==> config.mk <==
export PLATFORM = ihp-sg13g2
export DESIGN_NAME = hb_softstart_ctrl_flat
export DESIGN_NICKNAME = d
export VERILOG_FILES = /design/src/rtl/hb_softstart_if.sv /design/src/rtl/hb_softstart_ctrl.sv /design/src/flat_wrapper.sv
export SDC_FILE = /design/constraint.sdc
export NUM_CORES = 1
export LEC_CHECK = 0
export ABC_AREA = 1
export BUFFER_PORTS_ARGS = -buffer_cell sg13g2_buf_2
export CORE_MARGIN = 20
export CORE_UTILIZATION = 52
export CTS_CLUSTER_SIZE = 5
export DETAILED_ROUTE_END_ITERATION = 8
export GPL_TIMING_DRIVEN = 0
export PLACE_DENSITY = 0.86
export SYNTH_ARGS = -nofsm -noshare
export SYNTH_HDL_FRONTEND = slang
export SYNTH_SLANG_ARGS = --single-unit
==> constraint.sdc <==
create_clock -name clk -period 1.7 [get_ports clk]
set_input_delay 0.085 -clock clk [delete_from_list [all_inputs] [get_ports clk]]
set_output_delay 0.085 -clock clk [all_outputs]
set_load 0.1 [all_outputs]
==> src/rtl/hb_softstart_if.sv <==
`default_nettype none
// ============================================================================
// Module      : hb_softstart_if
// Description : Control/status bundle between a half-bridge soft-start
//               controller and its surroundings (run request, fault, period
//               tick, comparator, ramp configuration, bridge control outputs).
// Revision    : 1.0 - initial release
// ============================================================================
interface hb_softstart_if;
    logic       en;
    logic       fault;
    logic       period_start;
    logic       cmp;
    logic [7:0] iref_target;
    logic [3:0] ramp_step;
    logic [7:0] ramp_div;
    logic [7:0] precharge_periods;
    logic [7:0] cooldown_periods;
    logic [2:0] retry_limit;
    logic       bridge_en;
    logic       low_only;
    logic [7:0] iref;
    logic [2:0] state;
    logic       fault_latched;
    logic [2:0] retries;

    // Supervisor side: issues requests/configuration, observes the bridge.
    modport master (
        output en, fault, period_start, cmp, iref_target, ramp_step, ramp_div,
               precharge_periods, cooldown_periods, retry_limit,
        input  bridge_en, low_only, iref, state, fault_latched, retries
    );

    // Controller side.
    modport slave (
        input  en, fault, period_start, cmp, iref_target, ramp_step, ramp_div,
               precharge_periods, cooldown_periods, retry_limit,
        output bridge_en, low_only, iref, state, fault_latched, retries
    );
endinterface
`default_nettype wire

==> src/rtl/hb_softstart_ctrl.sv <==
`default_nettype none
// ============================================================================
// Module      : hb_softstart_ctrl
// Description : Half-bridge soft-start sequencer: bootstrap precharge, stepped
//               peak-current reference ramp, overcurrent/fault trip with
//               cooldown, bounded auto-retry and lockout. All outputs are
//               registered from the next-state logic.
// Revision    : 1.0 - initial release
// ============================================================================
module hb_softstart_ctrl #(
    parameter int OC_LIMIT = 3
) (
    input  logic          clk,
    input  logic          rst,
    hb_softstart_if.slave bus
);

    localparam logic [7:0] C_OC_LIMIT = 8'(OC_LIMIT);

    typedef enum logic [2:0] {
        S_IDLE      = 3'd0,
        S_PRECHARGE = 3'd1,
        S_RAMP      = 3'd2,
        S_RUN       = 3'd3,
        S_COOLDOWN  = 3'd4,
        S_LOCKOUT   = 3'd5
    } state_e;

    state_e     state_q, state_d;
    logic [7:0] pc_cnt_q, pc_cnt_d;       // precharge periods elapsed
    logic [7:0] step_cnt_q, step_cnt_d;   // periods since last ramp step
    logic [7:0] oc_cnt_q, oc_cnt_d;       // consecutive overcurrent periods
    logic [7:0] cd_cnt_q, cd_cnt_d;       // cooldown periods elapsed
    logic [2:0] retries_q, retries_d;
    logic [7:0] iref_q, iref_d;
    logic       bridge_en_q, bridge_en_d;
    logic       low_only_q, low_only_d;
    logic       fault_latched_q, fault_latched_d;

    // Configuration captured when leaving IDLE so a live change cannot
    // disturb a start-up already in progress.
    logic [7:0] cfg_target_q, cfg_target_d;
    logic [3:0] cfg_step_q, cfg_step_d;
    logic [7:0] cfg_div_q, cfg_div_d;
    logic [7:0] cfg_pre_q, cfg_pre_d;
    logic [7:0] cfg_cool_q, cfg_cool_d;
    logic [2:0] cfg_retry_q, cfg_retry_d;

    logic       trip;
    logic       cd_done;
    logic [8:0] ramp_sum;

    // Next-state, counter and registered-output computation.
    always_comb begin
        state_d     = state_q;
        pc_cnt_d    = pc_cnt_q;
        step_cnt_d  = step_cnt_q;
        oc_cnt_d    = oc_cnt_q;
        cd_cnt_d    = cd_cnt_q;
        retries_d   = retries_q;
        iref_d      = iref_q;
        cfg_target_d = cfg_target_q;
        cfg_step_d  = cfg_step_q;
        cfg_div_d   = cfg_div_q;
        cfg_pre_d   = cfg_pre_q;
        cfg_cool_d  = cfg_cool_q;
        cfg_retry_d = cfg_retry_q;
        trip        = 1'b0;
        cd_done     = 1'b0;
        // Nine bits so the sum can exceed 255 and be clamped instead of wrapping.
        ramp_sum    = {1'b0, iref_q} + {5'd0, cfg_step_q};

        case (state_q)
            S_IDLE: begin
                if (bus.en && !bus.fault) begin
                    state_d      = S_PRECHARGE;
                    cfg_target_d = bus.iref_target;
                    cfg_step_d   = bus.ramp_step;
                    cfg_div_d    = bus.ramp_div;
                    cfg_pre_d    = bus.precharge_periods;
                    cfg_cool_d   = bus.cooldown_periods;
                    cfg_retry_d  = bus.retry_limit;
                end
            end
            S_PRECHARGE: begin
                if (bus.fault) begin
                    trip = 1'b1;
                end else if (cfg_pre_q == 8'd0) begin
                    state_d = S_RAMP;
                end else if (bus.period_start) begin
                    pc_cnt_d = pc_cnt_q + 8'd1;
                    if (pc_cnt_d == cfg_pre_q) begin
                        state_d = S_RAMP;
                    end
                end
            end
            S_RAMP, S_RUN: begin
                if (bus.period_start) begin
                    if (bus.cmp) begin
                        oc_cnt_d = oc_cnt_q + 8'd1;
                        if (oc_cnt_d == C_OC_LIMIT) begin
                            trip = 1'b1;
                        end
                    end else begin
                        oc_cnt_d = 8'd0;
                    end
                end
                if (bus.fault) begin
                    trip = 1'b1;
                end
                if (state_q == S_RAMP) begin
                    // A zero step would never converge, so it jumps straight to target.
                    if ((iref_q == cfg_target_q) || (cfg_step_q == 4'd0)) begin
                        state_d = S_RUN;
                    end else if (bus.period_start) begin
                        if (step_cnt_q == cfg_div_q) begin
                            step_cnt_d = 8'd0;
                            iref_d = (ramp_sum > {1'b0, cfg_target_q}) ? cfg_target_q
                                                                         : ramp_sum[7:0];
                        end else begin
                            step_cnt_d = step_cnt_q + 8'd1;
                        end
                    end
                end
            end
            S_COOLDOWN: begin
                // The counter parks at the terminal value so a pending fault
                // keeps the decision armed until it clears.
                if (cd_cnt_q == cfg_cool_q) begin
                    cd_done = 1'b1;
                end else if (bus.period_start) begin
                    cd_cnt_d = cd_cnt_q + 8'd1;
                    cd_done  = (cd_cnt_d == cfg_cool_q);
                end
                if (cd_done) begin
                    if (retries_q > cfg_retry_q) begin
                        state_d = S_LOCKOUT;
                    end else if (!bus.fault) begin
                        state_d = S_PRECHARGE;
                    end
                end
            end
            S_LOCKOUT: begin
                state_d = S_LOCKOUT;
            end
            default: begin
                state_d = S_IDLE;
            end
        endcase

        if (trip) begin
            state_d   = S_COOLDOWN;
            retries_d = (retries_q == 3'd7) ? 3'd7 : retries_q + 3'd1;
        end

        // Dropping the run request overrides everything, including a trip.
        if (!bus.en) begin
            state_d = S_IDLE;
        end

        // Every state starts its own counting from zero.
        if (state_d != state_q) begin
            pc_cnt_d   = 8'd0;
            step_cnt_d = 8'd0;
            oc_cnt_d   = 8'd0;
            cd_cnt_d   = 8'd0;
        end

        if (state_d == S_IDLE) begin
            retries_d = 3'd0;
        end

        bridge_en_d     = (state_d == S_RAMP) || (state_d == S_RUN);
        low_only_d      = (state_d == S_PRECHARGE);
        fault_latched_d = (state_d == S_LOCKOUT);
        if (state_d == S_RUN) begin
            iref_d = cfg_target_d;
        end else if (state_d != S_RAMP) begin
            iref_d = 8'd0;
        end
    end

    // State, counter, configuration and output registers.
    always_ff @(posedge clk) begin
        if (rst) begin
            state_q         <= S_IDLE;
            pc_cnt_q        <= 8'd0;
            step_cnt_q      <= 8'd0;
            oc_cnt_q        <= 8'd0;
            cd_cnt_q        <= 8'd0;
            retries_q       <= 3'd0;
            iref_q          <= 8'd0;
            bridge_en_q     <= 1'b0;
            low_only_q      <= 1'b0;
            fault_latched_q <= 1'b0;
            cfg_target_q    <= 8'd0;
            cfg_step_q      <= 4'd0;
            cfg_div_q       <= 8'd0;
            cfg_pre_q       <= 8'd0;
            cfg_cool_q      <= 8'd0;
            cfg_retry_q     <= 3'd0;
        end else begin
            state_q         <= state_d;
            pc_cnt_q        <= pc_cnt_d;
            step_cnt_q      <= step_cnt_d;
            oc_cnt_q        <= oc_cnt_d;
            cd_cnt_q        <= cd_cnt_d;
            retries_q       <= retries_d;
            iref_q          <= iref_d;
            bridge_en_q     <= bridge_en_d;
            low_only_q      <= low_only_d;
            fault_latched_q <= fault_latched_d;
            cfg_target_q    <= cfg_target_d;
            cfg_step_q      <= cfg_step_d;
            cfg_div_q       <= cfg_div_d;
            cfg_pre_q       <= cfg_pre_d;
            cfg_cool_q      <= cfg_cool_d;
            cfg_retry_q     <= cfg_retry_d;
        end
    end

    assign bus.state         = state_q;
    assign bus.bridge_en     = bridge_en_q;
    assign bus.low_only      = low_only_q;
    assign bus.iref          = iref_q;
    assign bus.fault_latched = fault_latched_q;
    assign bus.retries       = retries_q;

endmodule
`default_nettype wire

==> src/flat_wrapper.sv <==
// flat-port wrapper written by rule: the top's interface ports become plain ports
module hb_softstart_ctrl_flat 
#(
    parameter int OC_LIMIT = 3
)
  (clk, rst, bus_en, bus_fault, bus_period_start, bus_cmp, bus_iref_target, bus_ramp_step, bus_ramp_div, bus_precharge_periods, bus_cooldown_periods, bus_retry_limit, bus_bridge_en, bus_low_only, bus_iref, bus_state, bus_fault_latched, bus_retries);
  hb_softstart_if bus_i ();
  input  logic clk;
  input  logic rst;
  input wire logic [$bits(bus_i.en)-1:0] bus_en;
  input wire logic [$bits(bus_i.fault)-1:0] bus_fault;
  input wire logic [$bits(bus_i.period_start)-1:0] bus_period_start;
  input wire logic [$bits(bus_i.cmp)-1:0] bus_cmp;
  input wire logic [$bits(bus_i.iref_target)-1:0] bus_iref_target;
  input wire logic [$bits(bus_i.ramp_step)-1:0] bus_ramp_step;
  input wire logic [$bits(bus_i.ramp_div)-1:0] bus_ramp_div;
  input wire logic [$bits(bus_i.precharge_periods)-1:0] bus_precharge_periods;
  input wire logic [$bits(bus_i.cooldown_periods)-1:0] bus_cooldown_periods;
  input wire logic [$bits(bus_i.retry_limit)-1:0] bus_retry_limit;
  output wire logic [$bits(bus_i.bridge_en)-1:0] bus_bridge_en;
  output wire logic [$bits(bus_i.low_only)-1:0] bus_low_only;
  output wire logic [$bits(bus_i.iref)-1:0] bus_iref;
  output wire logic [$bits(bus_i.state)-1:0] bus_state;
  output wire logic [$bits(bus_i.fault_latched)-1:0] bus_fault_latched;
  output wire logic [$bits(bus_i.retries)-1:0] bus_retries;
  assign bus_i.en = bus_en;
  assign bus_i.fault = bus_fault;
  assign bus_i.period_start = bus_period_start;
  assign bus_i.cmp = bus_cmp;
  assign bus_i.iref_target = bus_iref_target;
  assign bus_i.ramp_step = bus_ramp_step;
  assign bus_i.ramp_div = bus_ramp_div;
  assign bus_i.precharge_periods = bus_precharge_periods;
  assign bus_i.cooldown_periods = bus_cooldown_periods;
  assign bus_i.retry_limit = bus_retry_limit;
  assign bus_bridge_en = bus_i.bridge_en;
  assign bus_low_only = bus_i.low_only;
  assign bus_iref = bus_i.iref;
  assign bus_state = bus_i.state;
  assign bus_fault_latched = bus_i.fault_latched;
  assign bus_retries = bus_i.retries;
  hb_softstart_ctrl #(.OC_LIMIT(OC_LIMIT)) u_core (.clk(clk), .rst(rst), .bus(bus_i));
endmodule
==> results by group, run 1 <==
Route
  – DRT Pass-1 Iters: 5
  – Metal4 routed WL: 2.41 mm
  – DR iter-0 viols: 424
  – Via density: 5.80
  – Metal3 routed WL: 9.69 mm
  – # DRC: 0
  – Wirelength per Cell: 24.3 um
  – ANT nets after route: 0
  – Via count: 5,912
  – Metal2 WL: 12.6 mm
  – Post-Route WL: 24.8 mm

Timing
  – Clock Skew: 0.00555 ns
  – Fmax: 446 MHz
  – Worst slew margin: 84.1%
  – Final Slew Violations: 0
  – Final worst slack: -0.542 ns
  – Final hold slack: 0.0538 ns
  – Unrepaired setup endpoints after global routing: true
  – Fin crit period: 2.24 ns
  – Final setup viols: 47
  – Max-fanout violation count: 1
  – Final setup TNS: -21.59 ns
  – Worst-Margin Slew: 0.398 ns
  – Final hold vios: 0
  – Fin crit share: 132%

Power
  – P_sw: 0.930 mW
  – Sequential share of power: 59.8%
  – Logic pwr share: 12.5%
  – Leakage: 406 nW
  – Total power: 4.83 mW
  – Cell Pwr Density: 363 mW/mm^2
  – Clk pwr share: 27.7%
  – VDD IR max: 0.00786 V
  – Internal Pwr Total: 3.90 mW
  – Net Sw Frac: 19.3%

Synthesis
  – Sequential fraction of the synthesis area: 43.7%
  – Mapped Area: 0.00975 sq mm
  – Synth warn: 1
  – Top FF cell, synth: dfrbpq_1
  – Synth top area share: 43.7%
  – Top post-synthesis cells by area: dfrbpq_1 44%, nand2_1 9.4%, nor2_1 7.0%
  – Count of cell types in the netlist: 31
  – Cell with the most instances after synthesis: nand2_1
  – Largest area contributor in the netlist: dfrbpq_1
  – Post-synthesis register bit count: 87
  – Avg Synthesized Cell Area: 13.5 sq um
  – Post-Synthesis Cells: 722
  – Synth top cells by count: 126 x nand2_1, 94 x nor2_1, 88 x inv_1

Final layout
  – Area Overhead vs Synth: 36.6%
  – Layout Nets: 1,052
  – Final Core Density: 73.8%
  – N_diodes: 0
  – Fraction of layout cells with a size suffix above 1: 22.9%
  – Non-Filler Instances: 1,020
  – Design area: 0.0133 sq mm

Placed design
  – Dpl hpwl: 14.8 mm
  – Placement Cell Area: 0.0111 sq mm
  – Port Buffers: 61
  – Gpl congestion: 0.532
  – Placed insts: 891
  – Pre-CTS setup slack: -0.660 ns

Critical path
  – Worst path cell trace: nand3_1 > nor2_2 > nand2_2 > nor2_2 > nand2_2 > buf_1 > nand2_2 > nand2_2 > nand2_2 > nor2_2 > nand2_2 > nand2_2 > nand2_2 > buf_1 > nand2_2 > nand2b_2 > buf_1 > nand2_2 > xnor2_1 > nand2_2 > buf_8 > buf_16 > nor2b_1
  – Most frequent CP cell: nand2_2
  – Crit path buf inv count: 5
  – Slowest-stage cell, CP: dfrbpq_2
  – Worst endpoint required time: 1.91 ns
  – Startpoint types: flip-flop
  – WP data arrival: 2.46 ns
  – CP max FO: 8
  – Setup CP Type: reg -> reg
  – CP max stage delay: 0.21 ns
  – Crit path max-delay family: simple AND/OR/NAND/NOR gates
  – Worst reg2reg setup slack: -0.54 ns
  – Setup crit end kind: flip-flop

Clock tree
  – Clock sinks: 87
  – Clock Path Buffers: 2
  – Worst-Skew Late Latency: 0.34 ns
  – Root Buffer: buf_4
  – Worst-path clk slew: 0.04 ns
  – H-tree levels: 4
  – CTS tree: done
  – CTS buffer count: 17

GRT
  – Antenna violations before repair: 0
  – Vias in the first global route: 5,664
  – All-Layer GR Usage: 10.3%
  – Largest net degree at the start of global routing: 17
  – First-pass GRT wire length: 36.8 mm
  – Global route total overflow: 0

Die
  – Initial Util: 54.1%
  – Io pins: 62
  – Num rows: 35
  – # Taps: 0
  – Die extent in y: 177 um
  – Die ar.: 0.0313 sq mm
  – Placeable Area: 0.0180 sq mm
  – DIE WIDTH: 177 um

Flow run
  – Max-cap violations: 0

Status
  – Failing checks: fanout limit, setup timing
  – Status: complete, but fails checks

Hold path
  – Hold Crit Class: in -> reg
## repair_timing
action | CTS | global route
hold endpoints to repair | 40 | 0
pin swaps | 18 | 26
setup endpoints to repair | 45 | 53
hold buffers | 38 | 0
resized for setup | 94 | 34
setup buffers | 55 | 13
## worst paths after layout
| kind | startpoint | to | depth (start not counted) |
|---|---|---|---|
| setup / recovery | u_core.pc_cnt_q[0] | u_core.step_cnt_q[7] | 23 |
| hold / removal | bus_iref_target[5] | u_core.cfg_target_q[5] | 4 |
| hold reg to reg | u_core.cfg_cool_q[3] | u_core.cfg_cool_q[3] | 2 |
| setup reg to reg | u_core.pc_cnt_q[0] | u_core.step_cnt_q[7] | 23 |
## final cells by class
type                            instances  area, sq um
Multi-Input combinational cell        523         5070
Fill cell                             726         4720
Sequential cell                        87         4290
Timing Repair Buffer                  181         2110
Tie cell                               87          631
Inverter                               88          484
Clock buffer                           23          435
Buffer                                 22          249
Clock inverter                          9         49.0
## per-layer routing
layer | vias to the layer above | share of wire, % | global-route usage [%]
Metal5 | - | 0.17 | 0
Metal4 | 9 | 9.7 | 0.789
Metal3 | 395 | 39 | 14.5
Metal2 | 2621 | 51 | 27.4
Metal1 | 2887 | - | -
## flip-flops by register name, summed over array words and instances (netlist names)
signal	count
u_core.bus.iref	8
u_core.cd_cnt_q	8
u_core.cfg_cool_q	8
u_core.cfg_div_q	8
u_core.cfg_pre_q	8
u_core.cfg_target_q	8
u_core.oc_cnt_q	8
u_core.pc_cnt_q	8
u_core.step_cnt_q	8
u_core.cfg_step_q	4
u_core.bus.retries	3
u_core.cfg_retry_q	3
u_core.bus.state	2
u_core.bus.bridge_en	1
u_core.bus.fault_latched	1
u_core.bus.low_only	1
## worst register-to-register path: stages, from the launching register on
cell and delay (ns):
dfrbpq_2 0.21, nand3_1 0.13, nor2_2 0.16, nand2_2 0.09, nor2_2 0.09, nand2_2 0.09, buf_1 0.09, nand2_2 0.05
nand2_2 0.06, nand2_2 0.04, nor2_2 0.05, nand2_2 0.04, nand2_2 0.07, nand2_2 0.04, buf_1 0.08, nand2_2 0.06
nand2b_2 0.07, buf_1 0.09, nand2_2 0.06, xnor2_1 0.11, nand2_2 0.17, buf_8 0.13, buf_16 0.08, nor2b_1 0.07
## power groups by stage
stage	Clock [mW]	Combinational, mW	Sequential, mW
after floorplan	0	0.272	2.92
after global placement	0	0.387	2.91
after detailed placement	0	0.405	2.92
after CTS	1.35	0.557	2.89
after global routing	1.42	0.652	2.89
final	1.34	0.601	2.89
## placed cells by master (no fill, tap or decap)
cell type / count
a22oi_1: 6
nand2b_2: 1
o21ai_1: 50
buf_8: 29
xnor2_1: 32
nand3_1: 49
nand3b_1: 6
nand2_1: 97
dfrbpq_1: 69
nor2_1: 55
nor3_1: 16
a21o_1: 7
tiehi: 87
and2_1: 3
nor4_2: 1
buf_2: 66
buf_1: 85
nor3_2: 3
buf_4: 3
nand4_1: 11
buf_16: 5
nor2b_2: 7
nand2_2: 42
nand2b_1: 3
a221oi_1: 1
a21oi_2: 4
inv_2: 3
dlygate4sd3_1: 38
or2_1: 1
nor2_2: 51
dfrbpq_2: 18
nor4_1: 2
a21oi_1: 44
xor2_1: 14
inv_1: 94
a21o_2: 1
nor2b_1: 16
## kinds of logic (layout without fill, tap and decap cells)
group | count (synthesis) | count (layout) | synth area share [%]
AND/OR/NAND/NOR | 364 | 364 | 30.9
buffers and inverters | 111 | 323 | 7.42
XOR/XNOR | 46 | 46 | 6.85
other | 1 | 87 | 0.0744
AO/OA/AOI/OAI | 113 | 113 | 11.1
flip-flops | 87 | 87 | 43.7
Note: power is estimated with default switching activity, not from simulation.
==> run 2: changes to the inputs <==
--- a/config.mk
+++ b/config.mk
@@ -7,12 +7,14 @@
 export LEC_CHECK = 0
 export ABC_AREA = 1
 export BUFFER_PORTS_ARGS = -buffer_cell sg13g2_buf_2
+export CELL_PAD_IN_SITES_DETAIL_PLACEMENT = 1
+export CELL_PAD_IN_SITES_GLOBAL_PLACEMENT = 1
 export CORE_MARGIN = 20
-export CORE_UTILIZATION = 52
+export CORE_UTILIZATION = 42
 export CTS_CLUSTER_SIZE = 5
 export DETAILED_ROUTE_END_ITERATION = 8
 export GPL_TIMING_DRIVEN = 0
-export PLACE_DENSITY = 0.86
+export PLACE_DENSITY = 0.89
 export SYNTH_ARGS = -nofsm -noshare
 export SYNTH_HDL_FRONTEND = slang
 export SYNTH_SLANG_ARGS = --single-unit
==> results by group, run 2 (same netlist as run 1, synthesis figures left out) <==
Power
  – P_sw: 1.06 mW (+14%)
  – Internal Pwr Total: 4.59 mW (+18%)
  – Sequential share of power: 51.2% (-8.6 points)
  – Leakage: 536 nW (+32%)
  – Logic pwr share: 10.7% (-1.8 points)
  – Cell Pwr Density: 422 mW/mm^2 (+16%)
  – Net Sw Frac: 18.8% (-0.47 points)
  – VDD IR max: 0.0122 V (+55%)
  – Clk pwr share: 38.1% (+10 points)

Hold path
  – Hold Crit Class: in -> reg

Status
  – Failing checks: fanout limit, setup timing
  – Status: complete, but fails checks

Critical path
  – Most frequent CP cell: nand2_2
  – CP max FO: 8 (unchanged)
  – Crit path buf inv count: 4 (-1)
  – Crit path max-delay family: simple AND/OR/NAND/NOR gates
  – Slowest-stage cell, CP: dfrbpq_2
  – Setup CP Type: reg -> reg
  – Worst reg2reg setup slack: -0.45 ns (+0.09 ns)
  – Setup crit end kind: flip-flop
  – CP max stage delay: 0.20 ns (about the same)
  – Worst path cell trace: nand3_1 > nor2_2 > nand2_2 > nor2_2 > nand2_2 > nand2_2 > nand2_2 > xnor2_1 > nand2_2 > nand2_2 > nand2_2 > nand2_2 > nand2b_2 > buf_8 > buf_16 > nor2_2 > buf_8 > nand2_2 > buf_8 > nand2_2 > nor2_2 > nor2_2
  – Startpoint types: flip-flop
  – WP data arrival: 2.33 ns (-0.13 ns)
  – Worst endpoint required time: 1.88 ns (-0.03 ns)

Route
  – DRT Pass-1 Iters: 4 (-1)
  – Via density: 5.64 (-2.6%)
  – Via count: 5,581 (-5.6%)
  – Metal3 routed WL: 10.8 mm (+12%)
  – DR iter-0 viols: 296 (-30%)
  – Post-Route WL: 26.4 mm (+6.5%)
  – # DRC: 0 (unchanged)
  – Wirelength per Cell: 26.7 um (+9.9%)
  – Metal4 routed WL: 1.40 mm (-42%)
  – Metal2 WL: 14.2 mm (+12%)
  – ANT nets after route: 0 (unchanged)

GRT
  – Largest net degree at the start of global routing: 17 (unchanged)
  – Metal3 usage: 13.5% (-1.1 points)
  – Global route total overflow: 0 (unchanged)
  – Antenna violations before repair: 0 (unchanged)
  – First-pass GRT wire length: 37.7 mm (+2.3%)
  – GR Layer Usage Metal4: 0% (-0.79 points)
  – Gr busiest metal: Metal2
  – Vias in the first global route: 5,619 (-0.79%)
  – All-Layer GR Usage: 8.98% (-1.3 points)
  – Global Route Metal2 Usage: 23.6% (-3.8 points)

Clock tree
  – H-tree levels: 4 (unchanged)
  – Clock sinks: 87 (unchanged)
  – Clock Path Buffers: 2 (unchanged)
  – CTS buffer count: 17 (unchanged)
  – Worst-path clk slew: 0.03 ns (about the same)
  – Worst-Skew Late Latency: 0.30 ns (-0.04 ns)
  – CTS tree: done
  – Root Buffer: buf_8

Placed design
  – Gpl congestion: 0.517 (-2.8%)
  – Placed insts: 891 (unchanged)
  – Port Buffers: 61 (unchanged)
  – Dpl hpwl: 17.2 mm (+16%)

Die
  – Die extent in y: 192 um (+8.7%)
  – Io pins: 62 (unchanged)
  – Die ar.: 0.0370 sq mm (+18%)
  – Num rows: 39 (+11%)
  – Initial Util: 43.5% (-11 points)
  – # Taps: 0 (unchanged)
  – Placeable Area: 0.0224 sq mm (+24%)
  – DIE WIDTH: 192 um (+8.7%)

Timing
  – Final setup viols: 47 (unchanged)
  – Final hold slack: 0.00445 ns (-0.0494 ns)
  – Final worst slack: -0.449 ns (+0.0920 ns)
  – Fin crit period: 2.15 ns (-0.0920 ns)
  – Max-fanout violation count: 1 (unchanged)
  – Clock Skew: 0.00682 ns (+0.00127 ns)
  – Worst-Margin Slew: 0.418 ns (+0.0208 ns)
  – Fin crit share: 126% (-5.4 points)
  – Fmax: 465 MHz (+4.3%)
  – Worst slew margin: 83.3% (-0.83 points)
  – Final hold vios: 0 (unchanged)
  – Final Slew Violations: 0 (unchanged)
  – Unrepaired setup endpoints after global routing: true

Final layout
  – Layout Nets: 1,022 (-2.9%)
  – N_diodes: 0 (unchanged)
  – Fraction of layout cells with a size suffix above 1: 24.5% (+1.5 points)
  – Commonest non-fill, non-tap cell in the layout: nand2_1
  – Non-Filler Instances: 989 (-3.0%)
  – Area Overhead vs Synth: 37.3%
  – Most frequent cells in the layout: 94 x nand2_1, 93 x inv_1, 87 x tiehi

Flow run
  – Max-cap violations: 0 (unchanged)
==> run 2: worst paths after layout <==
kind                                 start                   to  depth (start not counted)
setup / recovery        u_core.pc_cnt_q[2]   u_core.bus.iref[0]                         22
hold / removal    bus_precharge_periods[5]  u_core.cfg_pre_q[5]                          3
setup reg to reg        u_core.pc_cnt_q[2]   u_core.bus.iref[0]                         22
hold reg to reg        u_core.cfg_div_q[0]  u_core.cfg_div_q[0]                          2
==> run 2: metrics by stage <==
stage	instance area (sq um)	setup TNS [ns]	utilization (%)	total power, mW	worst slack [ns]
global placement	11000	-13.82	48.9	3.31	-0.399
CTS	13000	-12.59	57.8	5.58	-0.328
detailed placement	11100	-22.80	49.6	3.34	-0.808
floorplan	10400	-0.0115	-	3.19	-0.00974
global route	13400	-23.83	59.7	5.83	-0.568
finish	13400	-16.61	59.7	5.65	-0.449
==> run 2: worst reg2reg max path: cells and delay by family (launching register included) <==
family / cells / stage delay (ns)
xor gates and xnor gates: 1 / 0.14
buffers and inverters: 4 / 0.39
DFF: 1 / 0.20
and+or+nand+nor: 17 / 1.33
==> run 2: cell type report <==
type	count	area, sq um
plain buffers	22	249
clock buffers	22	786
clock inverters	9	49.0
fillers	1577	9040
inverters	88	486
multi-input cells	523	5070
flip-flops and latches	87	4290
tie cells	87	631
repair buffers	151	1820
==> run 2: repair_timing <==
| item | 4_1_cts | 5_1_grt |
|---|---|---|
| setup buffers | 36 | 11 |
| pin swaps | 18 | 31 |
| cloned | 0 | 0 |
| gates resized for setup | 58 | 82 |
| hold buffers | 27 | 0 |
| hold endpoints to repair | 28 | 0 |
| setup endpoints to repair | 46 | 64 |
==> run 2: layer usage <==
layer	share of wire (%)	vias up
Metal5	0	-
Metal4	5.3	0
Metal3	41	193
Metal2	54	2559
Metal1	-	2829
==> run 2: power by group through the flow <==
stage	Combinational (mW)	Sequential, mW	Clock (mW)
final	0.603	2.90	2.15
after global routing	0.652	2.90	2.27
after CTS	0.525	2.89	2.17
after detailed placement	0.419	2.92	0
after global placement	0.394	2.92	0
after floorplan	0.272	2.92	0
==> run 3: changes to the inputs <==
--- a/config.mk
+++ b/config.mk
@@ -5,16 +5,15 @@
 export SDC_FILE = /design/constraint.sdc
 export NUM_CORES = 1
 export LEC_CHECK = 0
-export ABC_AREA = 1
 export BUFFER_PORTS_ARGS = -buffer_cell sg13g2_buf_2
 export CELL_PAD_IN_SITES_DETAIL_PLACEMENT = 1
 export CELL_PAD_IN_SITES_GLOBAL_PLACEMENT = 1
 export CORE_MARGIN = 20
-export CORE_UTILIZATION = 42
+export CORE_UTILIZATION = 37
 export CTS_CLUSTER_SIZE = 5
 export DETAILED_ROUTE_END_ITERATION = 8
 export GPL_TIMING_DRIVEN = 0
-export PLACE_DENSITY = 0.89
+export PLACE_DENSITY = 0.79
 export SYNTH_ARGS = -nofsm -noshare
 export SYNTH_HDL_FRONTEND = slang
 export SYNTH_SLANG_ARGS = --single-unit
==> results by group, run 3 <==
Synthesis
  – Post-synthesis mux area share: 1.68% (+1.7 points)
  – Top post-synthesis cells by area: dfrbpq_1 40%, nand2_1 7.3%, a21oi_1 5.6%
  – Top FF cell, synth: dfrbpq_1
  – Count of cell types in the netlist: 38 (+23%)
  – Avg Synthesized Cell Area: 14.6 sq um (+8.3%)
  – Simple-gate portion of the synthesized area: 28.5% (-2.4 points)
  – Complex-gate fraction of the synthesized area: 14.5% (+3.4 points)
  – Cell with the most instances after synthesis: nand2_1
  – Synth top cells by count: 108 x nand2_1, 87 x dfrbpq_1, 66 x a21oi_1
  – Largest area contributor in the netlist: dfrbpq_1
  – Largest family of logic cells by synthesized area: simple AND/OR/NAND/NOR gates
  – Synth top area share: 39.5% (-4.2 points)
  – Xor/xnor share of the synthesized area: 7.27% (+0.42 points)
  – Mapped Area: 0.0108 sq mm (+11%)
  – Sequential fraction of the synthesis area: 39.5% (-4.2 points)
  – Synth warn: 1 (unchanged)
  – Post-synthesis register bit count: 87 (unchanged)
  – Post-Synthesis Cells: 737 (+2.1%)

Critical path
  – Critical Path Source: u_core.cfg_pre_q[2]
  – Worst path cell trace: nor4_1 > a21oi_1 > nand2_1 > nor2_1 > a221oi_1 > o21ai_1 > buf_2 > and2_2 > xnor2_1 > nand4_1 > buf_8 > buf_16 > buf_16 > nor2_2
  – Slowest-stage cell, CP: nor4_1
  – CP max stage delay: 0.29 ns (+0.09 ns)
  – Setup CP Type: reg -> reg
  – Most frequent CP cell: buf_16
  – Worst reg2reg setup slack: -0.44 ns (about the same)
  – Startpoint types: flip-flop
  – WP data arrival: 2.32 ns (about the same)
  – Worst endpoint required time: 1.87 ns (about the same)
  – Setup crit end kind: flip-flop
  – CP max FO: 8 (unchanged)
  – Reg2reg start: u_core.cfg_pre_q[2]

Route
  – Via count: 5,767 (+3.3%)
  – DRT Pass-1 Iters: 4 (unchanged)
  – Post-Route WL: 26.5 mm (+0.56%)
  – DR iter-0 viols: 265 (-10%)
  – Wirelength per Cell: 26.4 um (-1.0%)
  – # DRC: 0 (unchanged)
  – Via density: 5.74 (+1.7%)
  – ANT nets after route: 0 (unchanged)

Die
  – Placeable Area: 0.0283 sq mm (+26%)
  – DIE WIDTH: 211 um (+9.5%)
  – Initial Util: 38.0% (-5.4 points)
  – Die ar.: 0.0444 sq mm (+20%)
  – Num rows: 44 (+13%)
  – Io pins: 62 (unchanged)
  – Die extent in y: 211 um (+9.5%)
  – # Taps: 0 (unchanged)

Timing
  – Fin crit period: 2.14 ns (-0.00562 ns)
  – Clock Skew: 0.00527 ns (-0.00155 ns)
  – Final hold slack: 0.0366 ns (+0.0322 ns)
  – Final setup TNS: -15.54 ns (+1.07 ns)
  – Final Slew Violations: 0 (unchanged)
  – Final hold vios: 0 (unchanged)
  – Fin crit share: 126% (-0.33 points)
  – Final worst slack: -0.444 ns (+0.00561 ns)
  – Worst slew margin: 81.5% (-1.8 points)
  – Final setup viols: 45 (-4.3%)
  – Max-fanout violation count: 1 (unchanged)
  – Unrepaired setup endpoints after global routing: true
  – Fmax: 466 MHz (+0.26%)
  – Worst-Margin Slew: 0.463 ns (+0.0442 ns)

Final layout
  – Fraction of layout cells with a size suffix above 1: 21.0% (-3.5 points)
  – Most frequent cells in the layout: 101 x nand2_1, 87 x tiehi, 75 x buf_1
  – Design area: 0.0142 sq mm (+6.3%)
  – Non-Filler Instances: 1,005 (+1.6%)
  – Commonest non-fill, non-tap cell in the layout: nand2_1
  – Filler cell count: 1,997 (+27%)
  – Layout Nets: 1,038 (+1.6%)
  – N_diodes: 0 (unchanged)
  – Area Overhead vs Synth: 32.0%
  – Final Core Density: 50.2% (-9.5 points)

Placed design
  – Placement Cell Area: 0.0122 sq mm (+9.4%)
  – Gpl congestion: 0.495 (-4.2%)
  – Placed insts: 906 (+1.7%)
  – Dpl hpwl: 19.0 mm (+11%)
  – Port Buffers: 59 (-3.3%)

Clock tree
  – Clock Path Buffers: 2 (unchanged)
  – Worst-path clk slew: 0.03 ns (about the same)
  – H-tree levels: 4 (unchanged)
  – CTS tree: done
  – Root Buffer: buf_8
  – Clock sinks: 87 (unchanged)
  – Worst-Skew Late Latency: 0.30 ns (about the same)
  – CTS buffer count: 17 (unchanged)

Hold path
  – Hold Crit Start: bus_iref_target[3]
  – Hold Crit Class: in -> reg

GRT
  – Vias in the first global route: 6,068 (+8.0%)
  – Global route total overflow: 0 (unchanged)
  – Antenna violations before repair: 0 (unchanged)
  – First-pass GRT wire length: 40.6 mm (+7.8%)
  – All-Layer GR Usage: 7.86% (-1.1 points)
  – Largest net degree at the start of global routing: 17 (unchanged)

Status
  – Failing checks: fanout limit, setup timing
  – Status: complete, but fails checks

Power
  – Cell Pwr Density: 397 mW/mm^2 (-5.8%)
  – VDD IR max: 0.0107 V (-13%)
  – Leakage: 872 nW (+63%)

Flow run
  – Max-cap violations: 0 (unchanged)
run 3: changes by cell type in the layout (fill, tap and decap cells not counted), sizes merged, moves of 25 or more:
cell / previous run / this run
nand2: 139 / 108
nand3: 49 / 24
and2: 3 / 28
a21oi: 48 / 73
inv: 97 / 38
nor2: 106 / 70
buf: 168 / 200
run 3: cells by family after synthesis:
logic type	Yosys count
AND/OR/NAND/NOR	341
AO/OA/AOI/OAI	156
buffers and inverters	88
flip-flops	87
XOR/XNOR	54
multiplexers	10
other	1
run 3: layout make-up:
| class | count | area (sq um) | share of cell area (%) |
|---|---|---|---|
| multi-input combinational | 561 | 5710 | 40.1 |
| sequential | 87 | 4300 | 30.2 |
| inverter | 29 | 165 | 1.16 |
| timing repair buffer | 162 | 1890 | 13.3 |
| clock buffer | 22 | 786 | 5.52 |
| buffer | 48 | 709 | 4.98 |
| clock inverter | 9 | 49.0 | 0.344 |
| tie | 87 | 631 | 4.44 |
run 3: path summary, 6_finish.rpt:
check                      endpoint  cells after the start
max              u_core.oc_cnt_q[6]                     14
min          u_core.cfg_target_q[3]                      4
max reg2reg      u_core.oc_cnt_q[6]                     14
min reg2reg   u_core.cfg_retry_q[0]                      2
run 3: power by group:
group,total (mW),switching [mW],internal [mW]
clock,2.16,0.701,1.46
sequential,2.86,0.0275,2.83
combinational,0.638,0.326,0.312
run 3: stage by stage:
| stage | worst slack [ns] | power, mW |
|---|---|---|
| floorplan | -0.187 | 3.20 |
| global placement | -0.480 | 3.33 |
| detailed placement | -0.798 | 3.36 |
| CTS | -0.376 | 5.65 |
| global route | -0.624 | 5.84 |
| finish | -0.444 | 5.66 |
run 3: worst max-delay path: cells and delay by family, from the launching register on:
| kind | cells | cell delay, ns |
|---|---|---|
| compound gates | 3 | 0.49 |
| flops | 1 | 0.20 |
| buf+inv | 4 | 0.41 |
| simple gates | 6 | 0.83 |
| xor+xnor | 1 | 0.09 |
run 3: what timing repair did:
| action | 4_1_cts | 5_1_grt |
|---|---|---|
| gates cloned | 0 | 0 |
| setup buffers | 28 | 22 |
| hold endpoints to repair | 32 | 0 |
| setup endpoints to repair | 84 | 72 |
| gates resized for setup | 57 | 30 |
| pin swaps | 18 | 14 |
| hold buffers | 32 | 0 |
run 3: layer usage:
| layer | up-vias | global-route usage [%] | wire [um] |
|---|---|---|---|
| Metal1 | 2985 | - | - |
| Metal2 | 2666 | 20.1 | 14700 |
| Metal3 | 111 | 11.9 | 11000 |
| Metal4 | 5 | 0.348 | 814 |
| Metal5 | - | 0 | 27 |
